File: config.mk
export PLATFORM = asap7
export DESIGN_NAME = inst_fetch_responder_flat
export DESIGN_NICKNAME = d
export VERILOG_FILES = /design/src/rtl/inst_fetch_responder_if.sv /design/src/rtl/inst_fetch_responder.sv /design/src/flat_wrapper.sv
export SDC_FILE = /design/constraint.sdc
export NUM_CORES = 1
export LEC_CHECK = 0
export BUFFER_PORTS_ARGS = -buffer_cell BUFx2_ASAP7_75t_R
export CAP_MARGIN = 10
export CORE_MARGIN = 1
export CORE_UTILIZATION = 44
export CORNER = BC
export DETAILED_ROUTE_END_ITERATION = 16
export HOLD_SLACK_MARGIN = 2.0
export MAX_ROUTING_LAYER = M5
export PLACE_DENSITY_LB_ADDON = 0.1
export RECOVER_POWER = 25
export SLEW_MARGIN = 10
export SYNTH_ARGS = -nofsm -noshare
export SYNTH_HDL_FRONTEND = slang
export SYNTH_SLANG_ARGS = --single-unit
File: constraint.sdc
# times in ps, capacitances in fF
create_clock -name clk -period 323 [get_ports clk]
set_clock_uncertainty 20 [all_clocks]
set_input_delay 48.45 -clock clk [delete_from_list [all_inputs] [get_ports clk]]
set_output_delay 48.45 -clock clk [all_outputs]
set_load 2 [all_outputs]
File: src/rtl/inst_fetch_responder_if.sv
// Fetch-side and instruction-memory-side signals of the fetch responder.
// The responder takes the slave view. IF and the memory share the master view.
interface inst_fetch_responder_if #(
   parameter int ADDR_W = 32
);
   logic              inst_req_valid;
   logic [ADDR_W-1:0] inst_req_pc;
   logic              inst_req_ack;
   logic              inst_flush;
   logic              inst_valid;
   logic [31:0]       inst_rdata;
   logic              inst_adel;
   logic              mem_arvalid;
   logic [ADDR_W-1:0] mem_araddr;
   logic              mem_arready;
   logic              mem_rvalid;
   logic [31:0]       mem_rdata;
   logic              mem_rready;

   modport slave (
      input  inst_req_valid, inst_req_pc, inst_flush,
      input  mem_arready, mem_rvalid, mem_rdata,
      output inst_req_ack, inst_valid, inst_rdata, inst_adel,
      output mem_arvalid, mem_araddr, mem_rready
   );

   modport master (
      output inst_req_valid, inst_req_pc, inst_flush,
      output mem_arready, mem_rvalid, mem_rdata,
      input  inst_req_ack, inst_valid, inst_rdata, inst_adel,
      input  mem_arvalid, mem_araddr, mem_rready
   );
endinterface

File: src/rtl/inst_fetch_responder.sv
// Instruction fetch responder: one outstanding fetch, alignment check,
// one-entry last-fetch buffer and discard of flushed fetches.
module inst_fetch_responder #(
   parameter int ADDR_W     = 32,
   parameter bit HIT_BUF_EN = 1'b1
) (
   input logic                   clk,
   input logic                   resetn,
   inst_fetch_responder_if.slave bus
);

   typedef enum logic [1:0] {IDLE, AR, R, RESP} state_t;

   state_t            state_q, state_d;
   logic [ADDR_W-1:0] pc_q;
   logic              discard_q;
   logic              buf_valid_q;
   logic [ADDR_W-1:0] buf_tag_q;
   logic [31:0]       buf_data_q;
   logic [31:0]       rdata_q;
   logic              adel_q;

   logic req_ack;
   logic misaligned;
   logic buf_hit;
   logic discard_now;
   logic mem_ret;
   logic resp_valid;

   always_ff @(posedge clk or negedge resetn) begin
      if (!resetn) state_q <= IDLE;
      else         state_q <= state_d;
   end

   // A flush in the current cycle counts as discarding, so a flush that
   // coincides with the data return or the response takes effect at once.
   always_comb begin
      state_d     = state_q;
      req_ack     = 1'b0;
      mem_ret     = 1'b0;
      resp_valid  = 1'b0;
      misaligned  = (bus.inst_req_pc[1:0] != 2'b00);
      buf_hit     = HIT_BUF_EN && buf_valid_q && (buf_tag_q == bus.inst_req_pc);
      discard_now = discard_q | bus.inst_flush;
      case (state_q)
         IDLE: begin
            if (bus.inst_req_valid) begin
               req_ack = 1'b1;
               state_d = (misaligned || buf_hit) ? RESP : AR;
            end
         end
         AR: begin
            if (bus.mem_arready) state_d = R;
         end
         R: begin
            if (bus.mem_rvalid) begin
               mem_ret = 1'b1;
               state_d = discard_now ? IDLE : RESP;
            end
         end
         RESP: begin
            resp_valid = !discard_now;
            state_d    = IDLE;
         end
         default: state_d = IDLE;
      endcase
   end

   always_ff @(posedge clk or negedge resetn) begin
      if (!resetn) begin
         pc_q        <= '0;
         discard_q   <= 1'b0;
         buf_valid_q <= 1'b0;
         buf_tag_q   <= '0;
         buf_data_q  <= '0;
         rdata_q     <= '0;
         adel_q      <= 1'b0;
      end else begin
         if (req_ack) begin
            pc_q <= bus.inst_req_pc;
            if (misaligned) begin
               rdata_q <= '0;
               adel_q  <= 1'b1;
            end else if (buf_hit) begin
               rdata_q <= buf_data_q;
               adel_q  <= 1'b0;
            end
         end
         if (mem_ret && !discard_now) begin
            rdata_q     <= bus.mem_rdata;
            adel_q      <= 1'b0;
            buf_valid_q <= 1'b1;
            buf_tag_q   <= pc_q;
            buf_data_q  <= bus.mem_rdata;
         end
         if (bus.inst_flush) buf_valid_q <= 1'b0;
         if (state_d == IDLE)     discard_q <= 1'b0;
         else if (bus.inst_flush) discard_q <= 1'b1;
      end
   end

   // Combinational outputs are gated so they drop the moment reset asserts.
   assign bus.inst_req_ack = resetn & req_ack;
   assign bus.inst_valid   = resetn & resp_valid;
   assign bus.inst_rdata   = rdata_q;
   assign bus.inst_adel    = adel_q;
   assign bus.mem_arvalid  = resetn & (state_q == AR);
   assign bus.mem_araddr   = resetn ? {pc_q[ADDR_W-1:2], 2'b00} : '0;
   assign bus.mem_rready   = resetn & (state_q == R);

endmodule

File: src/flat_wrapper.sv
// flat-port wrapper written by rule: the top's interface ports become plain ports
module inst_fetch_responder_flat 
#(
   parameter int ADDR_W     = 32,
   parameter bit HIT_BUF_EN = 1'b1
)
  (clk, resetn, bus_inst_req_valid, bus_inst_req_pc, bus_inst_flush, bus_mem_arready, bus_mem_rvalid, bus_mem_rdata, bus_inst_req_ack, bus_inst_valid, bus_inst_rdata, bus_inst_adel, bus_mem_arvalid, bus_mem_araddr, bus_mem_rready);
  inst_fetch_responder_if #(.ADDR_W(ADDR_W)) bus_i ();
  input logic clk;
  input logic resetn;
  input wire logic [$bits(bus_i.inst_req_valid)-1:0] bus_inst_req_valid;
  input wire logic [$bits(bus_i.inst_req_pc)-1:0] bus_inst_req_pc;
  input wire logic [$bits(bus_i.inst_flush)-1:0] bus_inst_flush;
  input wire logic [$bits(bus_i.mem_arready)-1:0] bus_mem_arready;
  input wire logic [$bits(bus_i.mem_rvalid)-1:0] bus_mem_rvalid;
  input wire logic [$bits(bus_i.mem_rdata)-1:0] bus_mem_rdata;
  output wire logic [$bits(bus_i.inst_req_ack)-1:0] bus_inst_req_ack;
  output wire logic [$bits(bus_i.inst_valid)-1:0] bus_inst_valid;
  output wire logic [$bits(bus_i.inst_rdata)-1:0] bus_inst_rdata;
  output wire logic [$bits(bus_i.inst_adel)-1:0] bus_inst_adel;
  output wire logic [$bits(bus_i.mem_arvalid)-1:0] bus_mem_arvalid;
  output wire logic [$bits(bus_i.mem_araddr)-1:0] bus_mem_araddr;
  output wire logic [$bits(bus_i.mem_rready)-1:0] bus_mem_rready;
  assign bus_i.inst_req_valid = bus_inst_req_valid;
  assign bus_i.inst_req_pc = bus_inst_req_pc;
  assign bus_i.inst_flush = bus_inst_flush;
  assign bus_i.mem_arready = bus_mem_arready;
  assign bus_i.mem_rvalid = bus_mem_rvalid;
  assign bus_i.mem_rdata = bus_mem_rdata;
  assign bus_inst_req_ack = bus_i.inst_req_ack;
  assign bus_inst_valid = bus_i.inst_valid;
  assign bus_inst_rdata = bus_i.inst_rdata;
  assign bus_inst_adel = bus_i.inst_adel;
  assign bus_mem_arvalid = bus_i.mem_arvalid;
  assign bus_mem_araddr = bus_i.mem_araddr;
  assign bus_mem_rready = bus_i.mem_rready;
  inst_fetch_responder #(.ADDR_W(ADDR_W), .HIT_BUF_EN(HIT_BUF_EN)) u_core (.clk(clk), .resetn(resetn), .bus(bus_i));
endmodule
# Word-level counts from Yosys, hierarchy flattened
# Index checks and enable logic that the tools add are counted.
# op_classes
n_eq_ne	4
n_mux	24
bitwise_logic	5
n_reduce_logical	12
# op_table
operator	count
$mux W32	5
$eq A32 B32 Y1	1
$mux W1	13
$mux W2	5
$pmux W2 S4	1
$reduce_bool A2 Y1	4
$and A1 B1 Y1	4
$eq A2 B2 Y1 const B	2
$logic_not A2 Y1	2
$reduce_bool A3 Y1	1
$eq A2 B1 Y1 const B	1
$logic_and A1 B1 Y1	2
$reduce_and A2 Y1	1
$logic_not A1 Y1	1
$logic_or A1 B1 Y1	1
$or A1 B1 Y1	1
# totals
regBits	133
output_inout_bits	69
word_cells	53

# Depth between registers and ports, before layout
# Gate-level depths: netlist (run 1).
# logic_depth
word_depth	8
depth_mapped	8

# Least setup slack after synthesis (run 1)
# No wires, ideal clock.
# synth_timing
path_kind	register to register
startpoint	reg u_core.buf_tag_q[21]
endpoint	reg u_core.rdata_q[10] (netlist: u_core.bus.inst_rdata[10])
setup_time_ps	14.7
arrival_ps	224.3
required_ps	288.3
path_slack_ps	64.0
path_stages_with_launch	9
n_path_buf	2
path_cell_list	DFFASRHQNx1 AO22x1 OR5x1 OR4x1 OR5x1 BUFx6f BUFx4f NOR3x1 OR3x1
# synth_via
elab_chain_len	4
# synth_rtl
element	line	source
start: declaration	inst_fetch_responder.sv:18	logic [ADDR_W-1:0] buf_tag_q;
start signal: assignment	inst_fetch_responder.sv:93	buf_tag_q <= pc_q;
$eq A32 B32 Y1	inst_fetch_responder.sv:43	buf_hit = HIT_BUF_EN && buf_valid_q && (buf_tag_q == bus.inst_req_pc);
$logic_and A1 B1 Y1	inst_fetch_responder.sv:43	
$reduce_bool A3 Y1 (no source line)	--	
$reduce_and A2 Y1 (no source line)	--	
end signal: assignment	inst_fetch_responder.sv:85	rdata_q <= buf_data_q;
end signal: assignment	inst_fetch_responder.sv:90	rdata_q <= bus.mem_rdata;
end: declaration	inst_fetch_responder.sv:20	logic [31:0] rdata_q;
# No other way between the ends.
# A chain may end at the register's enable or synchronous reset.

# Worst setup path in the final report (run 1)
# layout_timing
startpoint	reg u_core.state_q[1]
endpoint	out bus_inst_req_ack
# layout_via
elab_chain_len	3
# layout_rtl
element	line	source
start: declaration	inst_fetch_responder.sv:14	state_t state_q, state_d;
start signal: assignment	inst_fetch_responder.sv:32	else state_q <= state_d;
$logic_not A2 Y1	inst_fetch_responder.sv:45	case (state_q)
$mux W1	inst_fetch_responder.sv:45	
$and A1 B1 Y1	inst_fetch_responder.sv:103	assign bus.inst_req_ack = resetn & req_ack;
end: declaration	flat_wrapper.sv:17	output wire logic [$bits(bus_i.inst_req_ack)-1:0] bus_inst_req_ack;
# No other way between the ends.

==> summary.md, run 1 <==
| Metric | Value |
|---|---|
| Dpl hpwl | approximately 1.5 mm |
| Max Cap Viol | 0 |
| DP Worst Slack | between 40 and 50 ps |
| Max Slew Vio Count | 0 |
| Final net count | 1103 |
| Initial DRC Count | 183 |
| Clk sink count | 133 |
| Post-CTS setup buffer count | 0 |
| Global Route Usage Sum | 12.0% |
| Mapped Area | 101 µm² |
| Crit path max fanout | 63 |
| Hold/Removal Path Class | in -> async |
| Register area share after synthesis | ~50% |
| CP arrival | 246 ps |
| Hold Vio Cnt, Final | 0 |
| DRC | 0 |
| Worst setup EP type | primary output |
| Row count | 55 |
| First-pass GRT wire length | 3.54 mm |
| Antenna cells | 0 |
| Placed Cells | 1019 |
| Htree depth | 4 |
| Synth area leaders | DFFASRHQNx1, NOR2x1, NOR3x1 |
| Fin crit share | 97.4% |
| Via count | around 7400 |
| Top-area cell type share of the netlist area | 50.0% |
| Clk pin slew, worst setup/hold paths | roughly 12 ps |
| Mapped Cells | 672 |
| Synth cell types | 27 |
| Antenna-violating nets left | 0 |
| Clock Tree Root | BUFx4 |
| Mean number of vias per cell | 6.38 |
| Setup TNS | 0 ps |
| Yosys warning total | 1 |
| Max frequency | ~3200 MHz |
| Worst vdd ir | about 5800 µV |
| Die height | 17.1 µm |
| Mean Syn Cell Area | 0.150 µm² |
| Most instantiated cells after synthesis | DFFASRHQNx1, INVx1, NOR2x1, BUFx2, AO21x1 |
| Inserted Clock Buffers | 17 |
| #FFs+latches synth | 133 |
| Leakage power | 63.0 nW |
| Synth area leader | DFFASRHQNx1 |
| Largest stage delay on the critical path | 54 ps |
| Die width | 17.1 µm |
| Gpl congestion | 0.588 |
| Ys async rst share | 100% |
| Cell Chain, Critical Path | AND3x2 -> BUFx6f -> AND2x2 -> BUFx2 |
| Ys flop type | DFFASRHQNx1 |
| Drt pass-1 iters | 4 |
| Fin crit period | 315 ps |
| CTS tree | done |
| PwrDens | 24200 mW/mm² |
| Vias in the first global route | ~7000 |
| CP delay by family, top | simple AND/OR/NAND/NOR gates |
| RSZ-0062 raised after global routing | false |
| Share of cells above drive strength 1 | 35.9% |
| IO Pins | 139 |
| Worst setup margin | 8.36 ps |
| Die footprint | 294 µm² |
| Final setup fails | 0 |
| CP required | 255 ps |
| Clk Latency, worst-skew pair | just over 60 ps |
| Fin cells | 1156 |
| Core Box Area | around 220 µm² |
| Largest net degree at the start of global routing | 86 |
| PortBufs | 136 |
| Count leader, synth | DFFASRHQNx1 |
| CP Class | reg -> out |
| WP buf/inv | 2 |
| Slowest CP cell | DFFASRHQNx1 |
| Area growth from synthesis to layout | 29.9% |
| Max-slew headroom | between 40% and 50% |
| Initial Util | 45.1% |
| CTS max path bufs | 2 |
| Status | finished clean |
| Avg WL per Cell | 1.90 µm |
| CP Launch Type | register |
| WL final | 2.20 mm |
| Grt ovf | 0 |
| Slew @ Worst Pin | between 150 and 200 ps |
[cells in the final DEF, fill, tap and decap left out, types with 34 or more instances in the layout]
cell type,Yosys,final
AND2x2,36,36
AND3x1,35,34
AO21x1,37,37
BUFx2,38,242
DFFASRHQNx1,133,133
INVx1,74,74
NAND2x1,36,35
NOR2x1,68,68
OA21x2,34,34
OAI21x1,35,35
TIEHIx1,1,133
[kinds of logic (layout without fill, tap and decap cells)]
family / after synthesis / count (layout) / synth area share [%]
flops: 133 / 133 / 50.0
xor+xnor: 16 / 16 / 2.56
compound gates: 151 / 151 / 16.2
other cells: 2 / 135 / 0.0868
buf+inv: 118 / 359 / 6.71
simple gates: 252 / 252 / 24.4
[per-layer routing]
metal | up-vias | wire (µm) | GRT usage, %
M3 | 374 | 1100 | 18.8
M7 | - | 0 | -
M4 | 81 | 148 | 2.03
M1 | 2787 | - | -
M2 | 4134 | 871 | 21.2
M5 | 0 | 77 | 3.00
M6 | 0 | 0 | -
[sequential cells by signal, summed over array words and instances, names as in the netlist]
register,flops
u_core.buf_data_q,32
u_core.buf_tag_q,32
u_core.bus.inst_rdata,32
u_core.pc_q,32
u_core.state_q,2
u_core.buf_valid_q,1
u_core.bus.inst_adel,1
u_core.discard_q,1
[timing repair]
item                      4_1_cts  5_1_grt
hold buffers                  103        2
gates resized for setup         0        0
hold endpoints to repair      149        2
[worst register-to-register path, delay by kind of cell (launching register included)]
| kind | cells | stage delay [ps] |
|---|---|---|
| AO/OA/AOI/OAI | 1 | 25 |
| buffers and inverters | 1 | 23 |
| flip-flops | 1 | 51 |
| AND/OR/NAND/NOR | 5 | 157 |
[where the power goes]
group / leakage (nW) / internal (W) / switching [W]
Combinational: 42.7 / 0.000616 / 0.000593
Sequential: 15.6 / 0.00106 / 0.000248
Clock: 4.66 / 0.000371 / 0.000283
[metrics by stage]
| stage | utilization (%) | instance area [µm²] | total power [W] | hold WS [ps] |
|---|---|---|---|---|
| 6_report | 58.5 | 131 | 0.00317 | 0.980 |
| 3_5_place_dp | 52.8 | 118 | 0.00250 | 19.3 |
| 2_1_floorplan | - | 107 | 0.00223 | 11.5 |
| 3_3_place_gp | 52.8 | 118 | 0.00248 | 19.1 |
| 4_1_cts | 58.5 | 131 | 0.00318 | 2.57 |
| 5_1_grt | 58.5 | 131 | 0.00327 | 2.19 |
[area by class of cell]
| cell class | instances | area [µm²] |
|---|---|---|
| tie | 135 | 5.90 |
| fill | 1206 | 92.8 |
| timing repair buffer | 253 | 19.1 |
| clock inverter | 12 | 1.31 |
| sequential | 133 | 50.4 |
| multi-input combinational | 419 | 43.8 |
| inverter | 74 | 3.24 |
| clock buffer | 20 | 4.01 |
| tap | 110 | 3.21 |
[final timing paths]
path / startpoint / endpoint / slack [ps] / depth (start not counted)
setup / recovery: u_core.state_q[1]$_DFF_PN0_ / bus_inst_req_ack / 8 / 4
hold / removal: resetn / u_core.buf_data_q[9]$_DFFE_PN0P_ / 1 / 4
setup reg to reg: u_core.buf_tag_q[10]$_DFFE_PN0P_ / u_core.bus.inst_rdata[20]$_DFFE_PN0P_ / 42 / 7
hold reg to reg: u_core.buf_tag_q[27]$_DFFE_PN0P_ / u_core.buf_tag_q[27]$_DFFE_PN0P_ / 21 / 1
max in group asynchronous: resetn / u_core.buf_tag_q[9]$_DFFE_PN0P_ / 212 / 4
min in group clk: bus_inst_req_pc[26] / u_core.pc_q[26]$_DFFE_PN0P_ / 5 / 4
Power figures use the tool's default switching activity.
==> inputs of run 2 (changes only) <==
- ABC_AREA: default -> 1
==> run 2 against run 1 <==
  * Maximum frequency grew 6.2%
  * Sequential power is essentially flat
  * Synthesized cell count shrank 2.2%
  * Clock power grew 6.4%
  * Critical path type unchanged
  * Largest power group is now combinational logic
  * Largest cell class unchanged
  * Highest routed layer unchanged
==> summary.md, run 2 <==
| Metric | Value |
|---|---|
| IO Pins | between 100 and 150 |
| Register area share after synthesis | about half |
| Final net count | around 1100 |
| Yosys warning total | 1 |
| Crit path max fanout | 28 |
| Max frequency | 3370 MHz |
| Clk pin slew, worst setup/hold paths | 13 ps |
| Setup TNS | 0 ps |
| Most instantiated cells after synthesis | DFFASRHQNx1, NOR2x1, NAND2x1, AO21x1, INVx1 |
| Worst vdd ir | 6930 µV |
| Vias in the first global route | 6921 |
| XOR/XNOR Fraction of Synth Area | 5.13% |
| Gpl congestion | 0.570 |
| R2R Setup Slk | a little over 60 ps |
| Max-slew headroom | 19.2% |
| Count leader, synth | DFFASRHQNx1 |
| R2R depth | 8 |
| First-pass GRT wire length | 3.28 mm |
| Die height | 17.1 µm |
| Synth cell types | 30 |
| Via count | 7056 |
| Max Slew Vio Count | 0 |
| Most frequent cells in the layout | BUFx2, DFFASRHQNx1, TIEHIx1 |
| Overall Power | 0.00343 W |
| Die width | 17.1 µm |
| Clk Latency, worst-skew pair | between 60 and 70 ps |
| Final setup fails | 0 |
| Clk sink count | 133 |
| Synth area leaders | DFFASRHQNx1, NOR2x1, NAND2x1 |
| Mean number of vias per cell | ~6.0 |
| Antenna cells | 0 |
| Initial Util | 44.9% |
| Simple-gate share of the synthesized area | 20.9% |
| Synth area leader | DFFASRHQNx1 |
| Row count | 55 |
| Max Cap Viol | 0 |
| CP required | 255 ps |
| Inserted Clock Buffers | 17 |
| Global Route Usage Sum | between 10% and 20% |
| Leakage power | 63.7 nW |
| Most common cell after layout, fill and taps aside | BUFx2 |
| Core Box Area | 223 µm² |
| #FFs+latches synth | 133 |
| Hold Path Stages | 4 |
| WL final | 2.05 mm |
| PwrDens | ~26000 mW/mm² |
| Hold/Removal Path Class | in -> reg |
| Hold Vio Cnt, Final | 0 |
| DRC | 0 |
| Largest net degree at the start of global routing | 75 |
| Fillers | approximately 1200 |
| Initial DRC Count | 161 |
| Non-Filler Cell Area, Final | 131 µm² |
| Mean Syn Cell Area | between 0.15 and 0.2 µm² |
| CTS max path bufs | 2 |
| Hold Path Sink | u_core.pc_q[17]$_DFFE_PN0P_ |
| Drt pass-1 iters | 3 |
| Post-CTS setup buffer count | 0 |
| RR Startpoint | u_core.state_q[1]$_DFF_PN0_ |
| Worst setup EP type | primary output |
| Fin crit share | 91.8% |
| Area growth from synthesis to layout | 31.2% |
| Ys async rst share | 100% |
| PortBufs | around 140 |
| Avg WL per Cell | 1.74 µm |
| Grt ovf | 0 |
| Clock Tree Root | BUFx4 |
| Htree depth | 4 |
| Status | finished clean |
| Share of cells above drive strength 1 | 39.9% |
| Adder-Cell Fraction of Synth Area | 0% |
| Mapped Area | 100 µm² |
| R2R Path End | u_core.bus.inst_rdata[27]$_DFFE_PN0P_ |
| Hold_sp | bus_inst_req_pc[17] |
| Placed cell area | 116 µm² |
| Ys flop type | DFFASRHQNx1 |
| Compound-cell area share of the yosys netlist | 17.1% |
| CTS tree | done |
| Antenna-violating nets left | 0 |
| Dpl hpwl | around 1.3 mm |
| CP arrival | about 230 ps |
| Main combinational cell family by area after synthesis | simple AND/OR/NAND/NOR gates |
| CP Class | reg -> out |
| RSZ-0062 raised after global routing | false |
| Die footprint | 292 µm² |
| Fin crit period | 296 ps |
| Top-area cell type share of the netlist area | 50.4% |
| Slew @ Worst Pin | 259 ps |
| Mapped Cells | 657 |
| CP Launch Type | register |
run 2: cell count changes in the layout (fill, tap and decap cells not counted), moves of 7 or more:
cell,previous run,this run
NAND2x1,35,102
AO21x2,0,32
INVx1,74,44
AND2x2,36,2
OR4x1,7,0
AOI21x1,32,2
NOR3x1,32,0
OR3x1,32,1
AO21x1,37,67
BUFx2,242,270
XOR2x2,0,20
NOR2x1,68,108
AND3x1,34,4
run 2: through the flow:
step / setup slack (ps) / utilization (%) / hold slack [ps] / std cells
after floorplan: 94.0 / - / 11.5 / 790
after global placement: 69.4 / 52.1 / 18.4 / 1007
after detailed placement: 69.3 / 52.1 / 18.3 / 1007
after CTS: 25.8 / 58.9 / 2.93 / 1171
after global routing: 17.7 / 58.9 / 2.37 / 1172
final: 26.6 / 58.9 / 4.33 / 1172
run 2: how the worst max path moves through the flow:
stage	to	slack, ps	from	cells after the start
floorplan	bus_inst_req_ack	94	u_core.state_q[0]$_DFF_PN0_	5
global placement	u_core.bus.inst_rdata[4]$_DFFE_PN0P_	69	bus_inst_req_pc[4]	12
detailed placement	u_core.bus.inst_rdata[4]$_DFFE_PN0P_	69	bus_inst_req_pc[8]	12
CTS	bus_inst_req_ack	26	u_core.state_q[0]$_DFF_PN0_	4
global route	bus_inst_req_ack	18	u_core.state_q[0]$_DFF_PN0_	4
finish	bus_inst_req_ack	27	u_core.state_q[0]$_DFF_PN0_	4
run 2: layout make-up:
cell class / count / area (µm²) / area share (%)
clock buffers: 24 / 4.83 / 3.67
clock inverters: 8 / 0.714 / 0.544
inverters: 47 / 2.11 / 1.61
multi-input cells: 433 / 43.1 / 32.8
flip-flops and latches: 133 / 50.4 / 38.4
well taps: 110 / 3.21 / 2.44
tie cells: 135 / 5.90 / 4.50
repair buffers: 282 / 21.0 / 16.0
run 2: cells by family after synthesis:
| kind of cell | after synthesis |
|---|---|
| buf+inv | 89 |
| xor+xnor | 32 |
| simple gates | 230 |
| flops | 133 |
| compound gates | 171 |
| other cells | 2 |
run 2: power breakdown:
part | switching, W | internal [W] | total (W) | leakage [nW]
clock network | 0.000266 | 0.000431 | 0.000696 | 5.12
logic | 0.000723 | 0.000725 | 0.00145 | 43.6
registers | 0.000221 | 0.00106 | 0.00128 | 15.0
total | 0.00121 | 0.00222 | 0.00343 | 63.7
run 2: routing by layer:
layer  global-route usage [%]  wire, µm  vias to the layer above
M4                       2.11       134                       91
M1                          -         -                     2728
M7                          -         0                        -
M3                       18.0      1040                      316
M6                          -         0                        0
M2                       19.9       786                     3921
M5                       2.95        89                        0
run 2: critical path, stage by stage, from the launching register on:
cell and delay (ps):
DFFASRHQNx1 55, AND3x2 32, BUFx3 36, AND2x2 21, BUFx2 15
run 2: repair_timing:
| item | 4_1_cts | 5_1_grt |
|---|---|---|
| gates resized for setup | 0 | 0 |
| hold endpoints to repair | 142 | 1 |
| hold buffers | 132 | 1 |
==> inputs of run 3 (changes only) <==
- CTS_BUF_LIST: default -> BUFx4_ASAP7_75t_R
- CTS_CLUSTER_SIZE: default -> 24
- PLACE_DENSITY_LB_ADDON: 0.1 -> 0.12
==> run 3 against run 2 <==
  * First-iteration DRC count down 17%
  * Critical path depth up 2
  * Routed wire length increased by 1.8%
  * Design area down 1.9%
  * Core utilization fell by 1.1 points
  * Sequential share of layout area increased by 0.74 points
  * Largest cell class unchanged
==> summary.md, run 3 (synthesized netlist as in run 2, its figures left out) <==
| Metric | Value |
|---|---|
| FF/Latch Area | 50.4 µm² |
| Fillers | about 1200 |
| CP Launch Type | input port |
| Worst vdd ir | 5470 µV |
| Clk pin slew, worst setup/hold paths | 18 ps |
| Most numerous cell on the critical path | BUFx2 |
| First-pass GRT wire length | 3.37 mm |
| Htree depth | 4 |
| Gpl congestion | approximately 0.56 |
| PwrDens | 24400 mW/mm² |
| Vias in the first global route | 7071 |
| Global Route Usage Sum | 11.7% |
| Initial DRC Count | roughly 130 |
| Fin crit period | 284 ps |
| Slowest CP cell | AND4x1 |
| CTS max path bufs | 2 |
| Cell Chain, Critical Path | BUFx2 -> BUFx2 -> BUFx2 -> BUFx6f -> AND4x1 -> BUFx2 |
| Largest stage delay on the critical path | between 30 and 40 ps |
| CP required | between 200 and 300 ps |
| Antenna cells | 0 |
| WP buf/inv | 5 |
| Final net count | 1120 |
| Die footprint | 292 µm² |
| Die height | 17.1 µm |
| IO Pins | 139 |
| Max frequency | 3520 MHz |
| Hold Vio Cnt, Final | 0 |
| Clock Tree Root | BUFx4 |
| Dpl hpwl | 1.39 mm |
| Area of the multi-input gates | 43.1 µm² |
| Share of cells above drive strength 1 | ~40% |
| RSZ-0062 raised after global routing | false |
| Largest net degree at the start of global routing | 74 |
| Max Cap Viol | 0 |
| CTS tree | done |
| Final setup fails | 0 |
| CP arrival | between 200 and 250 ps |
| Die width | 17.1 µm |
| Post-CTS sizing | 0 |
| Max Slew Vio Count | 0 |
| Status | finished clean |
| Row count | 55 |
| Most common cell after layout, fill and taps aside | BUFx2 |
| Mean number of vias per cell | 6.02 |
| Inserted Clock Buffers | 17 |
| PortBufs | 136 |
| Clk sink count | roughly 130 |
| Core Box Area | 223 µm² |
| Leakage power | 60.9 nW |
| Avg WL per Cell | roughly 1.8 µm |
| DRC | 0 |
| Final hold slack | between 2 and 2.5 ps |
| Max-slew headroom | 23.3% |
| Clk Latency, worst-skew pair | 55 ps |
| Antenna-violating nets left | 0 |
| Hold/Removal Path Class | in -> async |
| Slew @ Worst Pin | approximately 250 ps |
| CP Class | in -> out |
| WL final | roughly 2.1 mm |
| Initial Util | 44.9% |
| Post-CTS setup buffer count | 0 |
| Crit path max fanout | 73 |
| Setup TNS | 0 ps |
| Fin crit share | 88.0% |
| Grt ovf | 0 |
| Drt pass-1 iters | 3 |
| Via count | 7067 |
| Worst setup EP type | primary output |
| Area growth from synthesis to layout | 28.7% |
| Most frequent cells in the layout | BUFx2, DFFASRHQNx1, TIEHIx1 |
| Post-CTS Hold Fix Bufs | approximately 130 |
| CP delay by family, top | buffers and inverters |
-- run 3: changes by cell type in the layout (fill, tap and decap cells not counted) --
cell	change
BUFx4	+20
BUFx10	-16
INVx2	+5
INVx4	-5
BUFx12	-4
INVx3	+4
BUFx8	-3
BUFx6f	+1
INVx5	-1
-- run 3: final cells by class --
type                            count  share of cell area, %
Tie cell                          135                   4.58
Clock buffer                       21                   1.66
Timing Repair Buffer              283                   16.4
Clock inverter                     11                  0.588
Tap cell                          110                   2.49
Sequential cell                   133                   39.1
Inverter                           47                   1.64
Multi-Input combinational cell    433                   33.5
-- run 3: where the power goes --
group,switching (W),internal (W),leakage (nW),total [W]
Sequential,0.000224,0.00106,15.0,0.00128
Clock,0.000230,0.000169,2.09,0.000398
Combinational,0.000730,0.000727,43.8,0.00146
-- run 3: through the flow --
stage | power [W] | area, µm² | setup WS, ps | std cells | utilization [%]
4_1_cts | 0.00316 | 129 | 49.0 | 1171 | 57.7
3_5_place_dp | 0.00273 | 116 | 46.9 | 1008 | 52.2
3_3_place_gp | 0.00271 | 116 | 48.4 | 1008 | 52.2
6_report | 0.00314 | 129 | 38.7 | 1173 | 57.8
5_1_grt | 0.00325 | 129 | 42.3 | 1173 | 57.8
2_1_floorplan | 0.00247 | 106 | 94.0 | 790 | -
-- run 3: worst register-to-register path: cells and delay by family (launching register included) --
| family | cells | stage delay (ps) |
|---|---|---|
| simple gates | 6 | 68 |
| compound gates | 2 | 50 |
| flops | 1 | 46 |
| buf+inv | 2 | 42 |
| xor+xnor | 1 | 23 |
-- run 3: worst paths after layout --
path / slack, ps / end / start / depth (start not counted)
max: 39 / bus_inst_valid / resetn / 6
min reg2reg: 19 / u_core.bus.inst_adel$_DFFE_PN0P_ / u_core.bus.inst_adel$_DFFE_PN0P_ / 1
min in group clk: 10 / u_core.pc_q[11]$_DFFE_PN0P_ / bus_inst_req_pc[11] / 4
max in group asynchronous: 116 / u_core.bus.inst_rdata[20]$_DFFE_PN0P_ / resetn / 5
min: 2 / u_core.pc_q[24]$_DFFE_PN0P_ / resetn / 4
max reg2reg: 58 / u_core.bus.inst_rdata[28]$_DFFE_PN0P_ / u_core.buf_tag_q[8]$_DFFE_PN0P_ / 11
-- run 3: layer usage --
metal	wire [µm]	share of wire [%]	vias up	global-route usage [%]
M2	770	37	3882	19.4
M5	86	4.1	0	3.00
M7	0	0	-	-
M3	1060	51	365	19.1
M4	161	7.7	90	2.42
M6	0	0	0	-
M1	-	-	2730	-
